--- src/rtl/md_bus_pkg.sv ---
// rtl/md_bus_pkg.sv - shared types and constants for the board bus resolver
package md_bus_pkg;

  typedef enum logic [1:0] {
    BM_IDLE    = 2'd0,
    BM_SUSPECT = 2'd1,
    BM_FLAGGED = 2'd2
  } bm_state_e;

  localparam int BM_WIRED_OR  = 0;
  localparam int BM_WIRED_AND = 1;

  localparam int BM_CNT_W = 16;

  function automatic logic [BM_CNT_W-1:0] bm_sat_inc(input logic [BM_CNT_W-1:0] v);
    return (v == {BM_CNT_W{1'b1}}) ? v : v + 1'b1;
  endfunction

endpackage

--- src/rtl/md_bus_contend.sv ---
// rtl/md_bus_contend.sv - contention detector: conflict-run FSM, source mask and event counter
module md_bus_contend
  import md_bus_pkg::*;
#(
  parameter int SRC         = 4,
  parameter int CONT_WINDOW = 4
) (
  input  logic                MCLK2,
  input  logic                RESET,
  input  logic                conf_any,
  input  logic [SRC-1:0]      conf_mask,
  input  logic                clr,
  output logic                contention,
  output logic [SRC-1:0]      cont_src,
  output logic [BM_CNT_W-1:0] cont_count
);

  localparam logic [7:0] WIN = 8'(CONT_WINDOW);

  bm_state_e             state_q;
  logic [7:0]            run_q;
  logic [SRC-1:0]        acc_q;
  logic                  flag_q;
  logic [SRC-1:0]        src_q;
  logic [BM_CNT_W-1:0]   cnt_q;

  always_ff @(posedge MCLK2 or negedge RESET) begin
    if (!RESET) begin
      state_q <= BM_IDLE;
      run_q   <= '0;
      acc_q   <= '0;
      flag_q  <= 1'b0;
      src_q   <= '0;
      cnt_q   <= '0;
    end else if (clr) begin
      // cnt_q survives clr; only RESET clears the event count
      state_q <= BM_IDLE;
      run_q   <= '0;
      acc_q   <= '0;
      flag_q  <= 1'b0;
      src_q   <= '0;
    end else begin
      case (state_q)
        BM_IDLE: begin
          if (conf_any) begin
            run_q <= 8'd1;
            if (WIN == 8'd1) begin
              state_q <= BM_FLAGGED;
              flag_q  <= 1'b1;
              src_q   <= conf_mask;
              cnt_q   <= bm_sat_inc(cnt_q);
            end else begin
              state_q <= BM_SUSPECT;
              acc_q   <= conf_mask;
            end
          end
        end
        BM_SUSPECT: begin
          if (!conf_any) begin
            state_q <= BM_IDLE;
            run_q   <= '0;
            acc_q   <= '0;
          end else begin
            run_q <= run_q + 8'd1;
            acc_q <= acc_q | conf_mask;
            if (run_q + 8'd1 == WIN) begin
              state_q <= BM_FLAGGED;
              flag_q  <= 1'b1;
              src_q   <= acc_q | conf_mask;
              cnt_q   <= bm_sat_inc(cnt_q);
            end
          end
        end
        BM_FLAGGED: src_q <= src_q | conf_mask;
        default:    state_q <= BM_IDLE;
      endcase
    end
  end

  assign contention = flag_q;
  assign cont_src   = src_q;
  assign cont_count = cnt_q;

endmodule

--- src/rtl/md_bus_merge.sv ---
// rtl/md_bus_merge.sv - registered multi-driver bus resolver with contention diagnostics
module md_bus_merge
  import md_bus_pkg::*;
#(
  parameter int               WIDTH       = 16,
  parameter int               SRC         = 4,
  parameter int               WIRED_AND   = 0,
  parameter int               KEEP        = 1,
  parameter logic [WIDTH-1:0] PULL_VAL    = '1,
  parameter int               CONT_WINDOW = 4
) (
  input  logic                 MCLK2,
  input  logic                 RESET,
  input  logic [SRC*WIDTH-1:0] src_o,
  input  logic [SRC*WIDTH-1:0] src_d,
  input  logic                 clr,
  output logic [WIDTH-1:0]     bus_o,
  output logic [WIDTH-1:0]     bus_float,
  output logic                 contention,
  output logic [SRC-1:0]       cont_src,
  output logic [BM_CNT_W-1:0]  cont_count
);

  logic [WIDTH-1:0] bus_q, bus_d;
  logic [WIDTH-1:0] float_q, float_d;
  logic [WIDTH-1:0] conf_bits;
  logic [SRC-1:0]   conf_mask;
  logic             conf_any;
  logic             any_v, or_v, and_v;

  always_comb begin
    bus_d     = bus_q;
    float_d   = '1;
    conf_bits = '0;
    conf_mask = '0;
    any_v     = 1'b0;
    or_v      = 1'b0;
    and_v     = 1'b1;
    for (int i = 0; i < WIDTH; i++) begin
      any_v = 1'b0;
      or_v  = 1'b0;
      and_v = 1'b1;
      for (int k = 0; k < SRC; k++) begin
        if (!src_d[k*WIDTH+i]) begin
          any_v = 1'b1;
          or_v  = or_v | src_o[k*WIDTH+i];
          and_v = and_v & src_o[k*WIDTH+i];
        end
      end
      // a driven 1 and a driven 0 on the same bit is a conflict in either wiring mode
      float_d[i]   = ~any_v;
      conf_bits[i] = any_v & or_v & ~and_v;
      if (any_v)
        bus_d[i] = (WIRED_AND == BM_WIRED_AND) ? and_v : or_v;
      else
        bus_d[i] = (KEEP != 0) ? bus_q[i] : PULL_VAL[i];
    end
    for (int k = 0; k < SRC; k++)
      conf_mask[k] = |(~src_d[k*WIDTH +: WIDTH] & conf_bits);
  end

  assign conf_any = |conf_bits;

  always_ff @(posedge MCLK2 or negedge RESET) begin
    if (!RESET) begin
      bus_q   <= PULL_VAL;
      float_q <= '1;
    end else begin
      bus_q   <= bus_d;
      float_q <= float_d;
    end
  end

  md_bus_contend #(
    .SRC         (SRC),
    .CONT_WINDOW (CONT_WINDOW)
  ) u_contend (
    .MCLK2      (MCLK2),
    .RESET      (RESET),
    .conf_any   (conf_any),
    .conf_mask  (conf_mask),
    .clr        (clr),
    .contention (contention),
    .cont_src   (cont_src),
    .cont_count (cont_count)
  );

  assign bus_o     = bus_q;
  assign bus_float = float_q;

endmodule
--- config.mk ---
export PLATFORM = asap7
export DESIGN_NAME = md_bus_merge
export DESIGN_NICKNAME = d
export VERILOG_FILES = /design/src/rtl/md_bus_pkg.sv /design/src/rtl/md_bus_contend.sv /design/src/rtl/md_bus_merge.sv
export SDC_FILE = /design/constraint.sdc
export NUM_CORES = 1
export LEC_CHECK = 0
export ABC_AREA = 1
export CAP_MARGIN = 10
export CORE_UTILIZATION = 45
export CORNER = TC
export CTS_CLUSTER_SIZE = 30
export DETAILED_ROUTE_END_ITERATION = 6
export DONT_BUFFER_PORTS = 1
export HOLD_SLACK_MARGIN = 3.0
export PLACE_DENSITY = 0.65
export SLEW_MARGIN = 40
export SYNTH_ARGS = -nofsm -noshare
export SYNTH_HDL_FRONTEND = slang
export SYNTH_SLANG_ARGS = --single-unit
export TNS_END_PERCENT = 50
--- constraint.sdc ---
# times in ps, capacitances in fF
create_clock -name MCLK2 -period 410 [get_ports MCLK2]
set_clock_uncertainty 20 [all_clocks]
set_input_delay 41 -clock MCLK2 [delete_from_list [all_inputs] [get_ports MCLK2]]
set_output_delay 41 -clock MCLK2 [all_outputs]
set_load 1 [all_outputs]
==> flow_summary.toml, run 1 <==
[die]
die_area_um2 = 267
start_util_pct = 46.0
dieWidth_um = 16.3
num_io_pins = 184
rows = 52
core_um2 = 201
fp.dieH_um = 16.3

[placed_design]
placed_cell_area_um2 = 97.4
gp_congestion = 0.575
detailed_place_hpwl_mm = 1.56
portBuffers = 0

[sta]
drv_slew = 0
finalSetupTns_ps = 0
hold_violations = 0
grt_setup_unrepaired = "no"
fmax_mhz = 2610
fin_crit_sh_pct = 93.4
maxSlewHeadroom_pct = 62.1
period_minus_slack_ps = 383
finalSetupViolations = 0
worstMarginPinSlew_ps = 121

[finish]
drive_above_1_share_pct = 30.1
area_growth_pct = 21.6
nets = 1137
n_fill_cell = 1173
n_antenna_cell = 0
finish.instance_area_um2 = 113

[min_path]
hold_start = "src_d[53]"
hold_path_depth = 7
hold_class = "input pin to register"

[setup_path]
timing.rr.start = "u_contend.cont_count[0]"
critical_path.startpoint = "u_contend.cont_count[0]"
r2r_cells = 9
critPathTopFamily = "simple AND/OR/NAND/NOR gates"
start_kind = "register"
cp_slowest_cell = "DFFASRHQNx1"
end_kind = "register"
path_buf_inv = 1
cp_max_fo = 14
cp_data_required_time_ps = 451
reg2reg_slack_ps = 27
crit_cells = 9
max_stage_delay_ps = 82
path_class = "register to register"
worstPathArrival_ps = 424
path_cells = "NOR2x2 -> NAND2x2 -> NOR3x2 -> NAND3x2 -> NOR3x2 -> NAND3x2 -> INVx2 -> OAI21x1 -> NAND2x2"

[power]
ir_worst_vdd_mv = 1.40
p_per_area_mw_per_mm2 = 4450
leakagePower_nw = 75.7

[detailed_routing]
drc_errors = 0
drt_iter0_drc = 72
wl_per_cell_um = 1.88
viasPerCell = 6.48
finalWirelength_mm = 2.10
ant_nets = 0
first_pass_iters = 4
vias = 7224

[yosys]
ys_warn_count = 1
ys_ff_latch = 67
ys_seq_area_share_pct = 27.5
synth_xor_area_share_pct = 3.12
synth_cells = 755
synth_fa_ha_area_share_pct = 0
synth_cell_type_count = 32
synth_area_per_cell_um2 = 0.123
synth_compound_area_share_pct = 26.0
synth_comb_area_leader = "simple AND/OR/NAND/NOR gates"
netlist_area_um2 = 92.5
synth-simple-area-share_pct = 32.0

[clocking]
root_buffer = "BUFx4"
postCtsSetupRepairBufs = 0
clock_sinks = 67
clk_path_buf_depth = 2
clk_latency_ps = 66
cts_tree = "done"
cts_buffers = 9
htree_levels = 3
path_clk_slew_ps = 26

[run]
maxCapViolations = 0

[global_routing]
grt_max_degree = 60
track_usage_pct = 9.73
grt_pass1_vias = 7079
grt_overflow = 0
grt_pass1_wl_mm = 3.35

[outcome]
status = "finished clean"
-- sequential cells by signal, summed over array words and instances (netlist names) --
name and flops:
u_contend.acc_q 4, bus_float 16, u_contend.run_q 8, bus_o 16, u_contend.cont_count 16, u_contend.cont_src 4
u_contend.state_q 2, u_contend.contention 1
-- cell usage after synthesis --
master	n	area (um^2)
INVx1	199	8.70
NOR2x1	89	7.79
DFFASRHQNx1	67	25.4
OAI22x1	67	9.77
NAND2x1	61	5.34
OAI21x1	52	6.07
AOI22x1	43	6.27
NOR2x2	38	5.54
NAND2x2	22	3.21
NAND3x1	18	2.89
AND4x1	16	1.63
XOR2x2	15	2.41
AO21x1	13	1.14
INVx2	9	0.525
AND2x2	8	0.700
AND3x1	7	0.612
AOI21x1	5	0.583
BUFx6f	3	0.437
INVx3	3	0.219
XNOR2x2	3	0.481
NAND3x2	2	0.583
NOR3x2	2	0.583
OA21x2	2	0.204
OR2x2	2	0.175
OR3x1	2	0.175
AND2x4	1	0.146
AND3x2	1	0.102
AND5x1	1	0.117
BUFx12f	1	0.262
BUFx16f	1	0.321
BUFx3	1	0.0875
TIEHIx1	1	0.0437
-- layout make-up --
cell class | count | area, um^2 | share of cell area, %
tap | 104 | 3.03 | 2.70
multi-input combinational | 470 | 56.5 | 50.2
timing repair buffer | 180 | 13.3 | 11.9
inverter | 211 | 9.45 | 8.40
clock buffer | 9 | 0.919 | 0.816
clock inverter | 7 | 0.948 | 0.842
sequential | 67 | 25.4 | 22.6
tie | 67 | 2.93 | 2.60
-- layer usage --
metal | global-route usage [%] | routed length (um) | vias to the layer above
M2 | 19.9 | 715 | 3781
M3 | 19.5 | 987 | 472
M4 | 4.54 | 265 | 131
M7 | 0 | 0 | -
M6 | 0 | 0 | 0
M1 | - | - | 2840
M5 | 3.68 | 129 | 0
-- path summary, 6_finish.rpt --
path                                            end
setup reg to reg           u_contend.cont_count[14]
hold reg to reg                  u_contend.acc_q[2]
hold / removal                   u_contend.acc_q[3]
setup / recovery           u_contend.cont_count[14]
min in group asynchronous                  bus_o[1]
max in group asynchronous              bus_float[4]
-- worst register-to-register path, stage by stage, from the launching register on --
cell and delay [ps]:
DFFASRHQNx1 82, NOR2x2 26, NAND2x2 26, NOR3x2 21
NAND3x2 26, NOR3x2 26, NAND3x2 44, INVx2 59
OAI21x1 37, NAND2x2 12
-- cells in the final DEF (no fill, tap or decap), types with 2 or more instances in the layout --
master / synthesis / routed
AO21x1: 13 / 13
TIEHIx1: 1 / 67
AOI22x1: 43 / 43
INVx2: 9 / 9
AND2x2: 8 / 8
INVx1: 199 / 199
XOR2x2: 15 / 15
OA21x2: 2 / 2
AND4x1: 16 / 16
BUFx4: 0 / 9
NAND3x1: 18 / 18
INVx6: 0 / 4
AOI21x1: 5 / 5
DFFASRHQNx1: 67 / 67
OR2x2: 2 / 2
OR3x1: 2 / 2
XNOR2x2: 3 / 3
NOR2x1: 89 / 89
BUFx8: 0 / 2
INVx3: 3 / 4
OAI21x1: 52 / 52
NAND2x2: 22 / 22
BUFx2: 0 / 177
NOR3x2: 2 / 2
OAI22x1: 67 / 67
NAND2x1: 61 / 61
AND3x1: 7 / 7
NOR2x2: 38 / 38
NAND3x2: 2 / 2
-- cell families after synthesis --
| logic type | after synthesis |
|---|---|
| buffers and inverters | 217 |
| DFF | 67 |
| xor gates and xnor gates | 18 |
| AOI/OAI and AO/OA | 182 |
| other | 1 |
| and+or+nand+nor | 270 |
-- report_power, final --
| part | leakage (nW) | switching [W] | internal [W] |
|---|---|---|---|
| logic | 62.9 | 0.000120 | 0.0000856 |
| clock network | 2.01 | 0.0000879 | 0.0000505 |
| registers | 10.8 | 0.0000115 | 0.000146 |
-- metrics by stage --
step                hold slack, ps  cells  worst slack (ps)  utilization, %  total power (W)
finish                        6.12   1115              27.1            56.0         0.000501
global route                  4.09   1115              8.01            56.0         0.000523
CTS                           3.10   1112              28.2            55.9         0.000504
detailed placement            1.39    920              31.1            48.5         0.000329
global placement              1.95    920              37.7            48.5         0.000328
floorplan                    -5.67    821              54.3               -         0.000315
-- repair_timing --
action	in CTS	in global routing
endpoints found under the hold margin	119	3
endpoints found under the setup margin	0	0
hold buffers	176	3
Power figures use the tool's default switching activity.
==> run 2: changes to the inputs <==
--- a/config.mk
+++ b/config.mk
@@ -14,6 +14,7 @@
 export DONT_BUFFER_PORTS = 1
 export HOLD_SLACK_MARGIN = 3.0
 export PLACE_DENSITY = 0.65
+export REMOVE_ABC_BUFFERS = 1
 export SLEW_MARGIN = 40
 export SYNTH_ARGS = -nofsm -noshare
 export SYNTH_HDL_FRONTEND = slang
==> run 2 against run 1 <==
Compared with the run above: clock power is essentially flat; critical path depth grew 1; design area shrank 1.3%; sequential share of layout area grew 0.29 points; core utilization shrank 0.70 points; maximum frequency grew 2.7%; die area is the same; sequential cell count is the same; critical path type unchanged.
==> flow_summary.toml, run 2 (synthesis gave the netlist of run 1 again) <==
[clocking]
clk_path_buf_depth = 2
clk_latency_ps = 63
cts_tree = "done"
clock_sinks = 67
htree_levels = 3
root_buffer = "BUFx4"
postCtsSetupRepairBufs = 0
path_clk_slew_ps = 24
cts_buffers = 9

[die]
start_util_pct = 46.0
dieWidth_um = 16.3
num_io_pins = 184
rows = 52
core_um2 = 201
fp.dieH_um = 16.3
die_area_um2 = 267

[min_path]
hold_start = "src_d[5]"
hold_path_depth = 7
hold_class = "input pin to register"
min_to = "u_contend.acc_q[0]"

[placed_design]
gp_congestion = 0.558
placed_cell_area_um2 = 97.5
detailed_place_hpwl_mm = 1.57
dpl.cell_count = 920
portBuffers = 0

[power]
ir_worst_vdd_mv = 2.08
p_switching_w = 0.000207
p_sw_share_pct = 41.4
leakagePower_nw = 74.4
clockPowerShare_pct = 28.1
p_comb_share_pct = 40.4
seqPwrFrac_pct = 31.5
p_int_w = 0.000293
p_per_area_mw_per_mm2 = 4500

[sta]
period_minus_slack_ps = 373
fmax_mhz = 2680
hold_violations = 0
worstMarginPinSlew_ps = 162
finalSetupTns_ps = 0
hold_ws_ps = 5.95
fin_crit_sh_pct = 91.0
grt_setup_unrepaired = "no"
drv_slew = 0
finalSetupViolations = 0
maxSlewHeadroom_pct = 49.4

[setup_path]
worstPathArrival_ps = 400
r2r_end = "u_contend.cont_count[4]"
timing.rr.start = "u_contend.run_q[0]"
r2r_cells = 10
reg2reg_slack_ps = 37
cp_data_required_time_ps = 437
start_kind = "register"
end_kind = "register"
cp_max_fo = 14
path_class = "register to register"

[finish]
n_antenna_cell = 0
final_cell_mix = "INVx1 (199), BUFx2 (160), NOR2x1 (89)"
finish.instance_area_um2 = 111
layout_commonest_cell = "INVx1"
nets = 1120
drive_above_1_share_pct = 28.9
final_cells = 1098
area_growth_pct = 20.1

[global_routing]
track_usage_pct = 9.55
grt_max_degree = 44
grt_pass1_wl_mm = 3.28
grt_pass1_vias = 6872
grt_overflow = 0

[detailed_routing]
wl_per_cell_um = 1.87
finalWirelength_mm = 2.06
vias = 7098
first_pass_iters = 4
ant_nets = 0
drt_iter0_drc = 95
drc_errors = 0
viasPerCell = 6.46

[run]
maxCapViolations = 0

[outcome]
status = "finished clean"
## run 2: cell types whose count changed in the layout (fill, tap and decap cells not counted)
| cell | delta |
|---|---|
| INVx5 | +2 |
| CKINVDCx5p33 | -1 |
| BUFx2 | -17 |
| INVx6 | -4 |
| BUFx10 | +1 |
| BUFx6f | +1 |
| INVx4 | -1 |
| INVx3 | +2 |
## run 2: power groups by stage
stage / combinational [W] / sequential, W / clock, W
6_report: 0.000202 / 0.000158 / 0.000141
5_1_grt: 0.000214 / 0.000158 / 0.000149
4_1_cts: 0.000202 / 0.000158 / 0.000143
3_5_place_dp: 0.000168 / 0.000162 / 0
3_3_place_gp: 0.000167 / 0.000161 / 0
2_1_floorplan: 0.000153 / 0.000160 / 0
## run 2: what timing repair did
action                                  in CTS  in global routing
hold buffers                               156                  6
endpoints found under the setup margin       0                  0
hold endpoints to repair                   116                  5
## run 2: worst max-delay path: stages (launching register included)
cell and delay (ps):
DFFASRHQNx1 85, NOR2x2 23, AND3x2 38, XOR2x2 32
NAND2x1 19, NOR2x2 18, NAND2x2 20, INVx3 14
NAND2x2 42, OAI21x1 24, NAND2x2 16
## run 2: final cells by class
class / instances / area (um^2)
Clock buffer: 11 / 1.30
Tap cell: 104 / 3.03
Fill cell: 1143 / 89.8
Inverter: 211 / 9.45
Clock inverter: 5 / 0.423
Timing Repair Buffer: 163 / 12.1
Sequential cell: 67 / 25.4
Multi-Input combinational cell: 470 / 56.5
Tie cell: 67 / 2.93
## run 2: worst max-delay path by stage
stage	from	endpoint	slack, ps	cells past startpoint
after floorplan	u_contend.cont_count[0]	u_contend.cont_count[14]	32	9
after global placement	u_contend.run_q[0]	u_contend.cont_count[5]	40	10
after detailed placement	u_contend.run_q[0]	u_contend.cont_count[5]	36	10
after CTS	u_contend.run_q[0]	u_contend.cont_count[8]	37	10
after global routing	u_contend.cont_count[0]	u_contend.cont_count[7]	21	9
final	u_contend.run_q[0]	u_contend.cont_count[4]	37	10
## run 2: routing by layer
layer,routed length [um],global-route usage [%]
M5,132,3.40
M2,703,19.6
M6,0,0
M7,0,0
M4,259,4.65
M3,959,19.0
## run 2: metrics by stage
step / total power, W / setup slack (ps) / utilization, %
after floorplan: 0.000314 / 31.8 / -
after global placement: 0.000329 / 40.3 / 48.5
after detailed placement: 0.000329 / 36.3 / 48.5
after CTS: 0.000503 / 36.9 / 55.1
after global routing: 0.000521 / 21.2 / 55.3
final: 0.000500 / 37.0 / 55.3
==> run 3: changes to the inputs <==
--- a/config.mk
+++ b/config.mk
@@ -6,7 +6,9 @@
 export NUM_CORES = 1
 export LEC_CHECK = 0
 export ABC_AREA = 1
+export ABC_CLOCK_PERIOD_IN_PS = 410
 export CAP_MARGIN = 10
+export CORE_ASPECT_RATIO = 1.75
 export CORE_UTILIZATION = 45
 export CORNER = TC
 export CTS_CLUSTER_SIZE = 30
==> run 3 against run 2 <==
Compared with the run above: count of clock-buffer cells in the layout up 2; maximum frequency down 0.94%; first-iteration DRC count up 20%; global-route usage increased by 0.55 points; worst setup slack worse by 3.6 ps; core utilization grew 0.50 points; total power is 0.88% higher; non-clock buffer count decreased by 3; design area increased by 1.0%; sequential share of layout area down 0.24 points; largest power group unchanged; via count increased by 1.1%.
==> flow_summary.toml, run 3 (synthesis gave the netlist of run 1 again) <==
[detailed_routing]
finalWirelength_mm = 2.20
drc_errors = 0
viasPerCell = 6.36
drt_iter0_drc = 114
first_pass_iters = 4
vias = 7178
wl_per_cell_um = 1.95
ant_nets = 0

[setup_path]
r2r_cells = 10
worstPathArrival_ps = 403
cp_data_required_time_ps = 436
cp_max_fo = 14
start_kind = "register"
path_class = "register to register"
end_kind = "register"

[global_routing]
grt_max_degree = 40
grt_pass1_wl_mm = 3.45
grt_pass1_vias = 7403
grt_overflow = 0
track_usage_pct = 10.1

[sta]
finalSetupTns_ps = 0
fmax_mhz = 2660
hold_violations = 0
finalSetupViolations = 0
grt_setup_unrepaired = "no"
maxSlewHeadroom_pct = 60.0
fin_crit_sh_pct = 91.8
worstMarginPinSlew_ps = 128
worst_slack_ps = 33.5
drv_slew = 0
period_minus_slack_ps = 377

[placed_design]
gp_congestion = 0.553
pre_cts_ws_ps = 36.1
portBuffers = 0
detailed_place_hpwl_mm = 1.70

[min_path]
hold_path_depth = 7
hold_class = "input pin to register"

[clocking]
clk_latency_ps = 63
cts_tree = "done"
clk_path_buf_depth = 2
cts_buffers = 9
clock_sinks = 67
path_clk_slew_ps = 22
postCtsSetupRepairBufs = 0
hold_buffers = 155
root_buffer = "BUFx4"
htree_levels = 3

[power]
ir_worst_vdd_mv = 3.21
leakagePower_nw = 75.0
p_per_area_mw_per_mm2 = 4500
power.total_w = 0.000505

[die]
dieWidth_um = 12.8
start_util_pct = 46.0
fp.dieH_um = 21.0
core_um2 = 201
rows = 69
die_area_um2 = 269
num_io_pins = 184

[run]
maxCapViolations = 0

[finish]
drive_above_1_share_pct = 28.7
nets = 1117
area_growth_pct = 21.4
seq_area_um2 = 25.4
n_fill_cell = 1169
utilization_pct = 55.8
final_cell_mix = "INVx1 (199), BUFx2 (155), NOR2x1 (89)"
n_antenna_cell = 0
multi_input_area_um2 = 56.5
layout_commonest_cell = "INVx1"

[outcome]
status = "finished clean"
run 3: changes by cell type in the layout (fill, tap and decap cells not counted), sizes merged:
| cell | previous run | this run |
|---|---|---|
| BUF | 174 | 173 |
| INV | 216 | 214 |
run 3: where the power goes:
part	internal [W]	switching (W)	total (W)
clock network	0.0000712	0.0000719	0.000143
registers	0.000146	0.0000112	0.000157
logic	0.0000844	0.000120	0.000204
total	0.000302	0.000203	0.000505
run 3: worst max-delay path: stages (launching register included):
cell	delay (ps)
DFFASRHQNx1	83
NOR2x2	24
AND3x2	39
XOR2x2	32
NAND2x1	19
NOR2x2	18
NAND2x2	21
INVx3	14
NAND2x2	42
OAI21x1	24
NAND2x2	16
run 3: cell type report:
class                      count  share of cell area (%)
tap                          138                    3.58
clock buffer                  13                    1.38
multi-input combinational    470                    50.3
timing repair buffer         160                    10.9
inverter                     211                    8.42
clock inverter                 3                   0.208
tie                           67                    2.61
sequential                    67                    22.6
run 3: metrics by stage:
stage          hold slack, ps  instance area, um^2  cells
2_1_floorplan           -5.67                 94.3    815
3_3_place_gp             3.94                 98.6    956
3_5_place_dp             5.00                 98.6    956
4_1_cts                  3.36                  112   1127
5_1_grt                  3.14                  112   1129
6_report                 6.25                  112   1129
run 3: layer usage:
layer | wire length, um | up-vias | GRT usage, %
M2 | 590 | 3808 | 15.5
M6 | 0 | 2 | 0
M4 | 183 | 150 | 3.40
M3 | 1260 | 416 | 24.9
M7 | 0 | - | 0
M5 | 165 | 2 | 4.54
M1 | - | 2800 | -
run 3: path summary, 6_finish.rpt:
kind	start	endpoint	slack (ps)
worst max-delay path	u_contend.run_q[1]	u_contend.cont_count[3]	33
worst min-delay path	src_d[1]	u_contend.acc_q[0]	6
worst max register to register	u_contend.run_q[1]	u_contend.cont_count[3]	33
worst min register to register	u_contend.acc_q[3]	u_contend.acc_q[3]	35
max in group asynchronous	RESET	bus_float[1]	251
min in group asynchronous	RESET	bus_float[2]	14
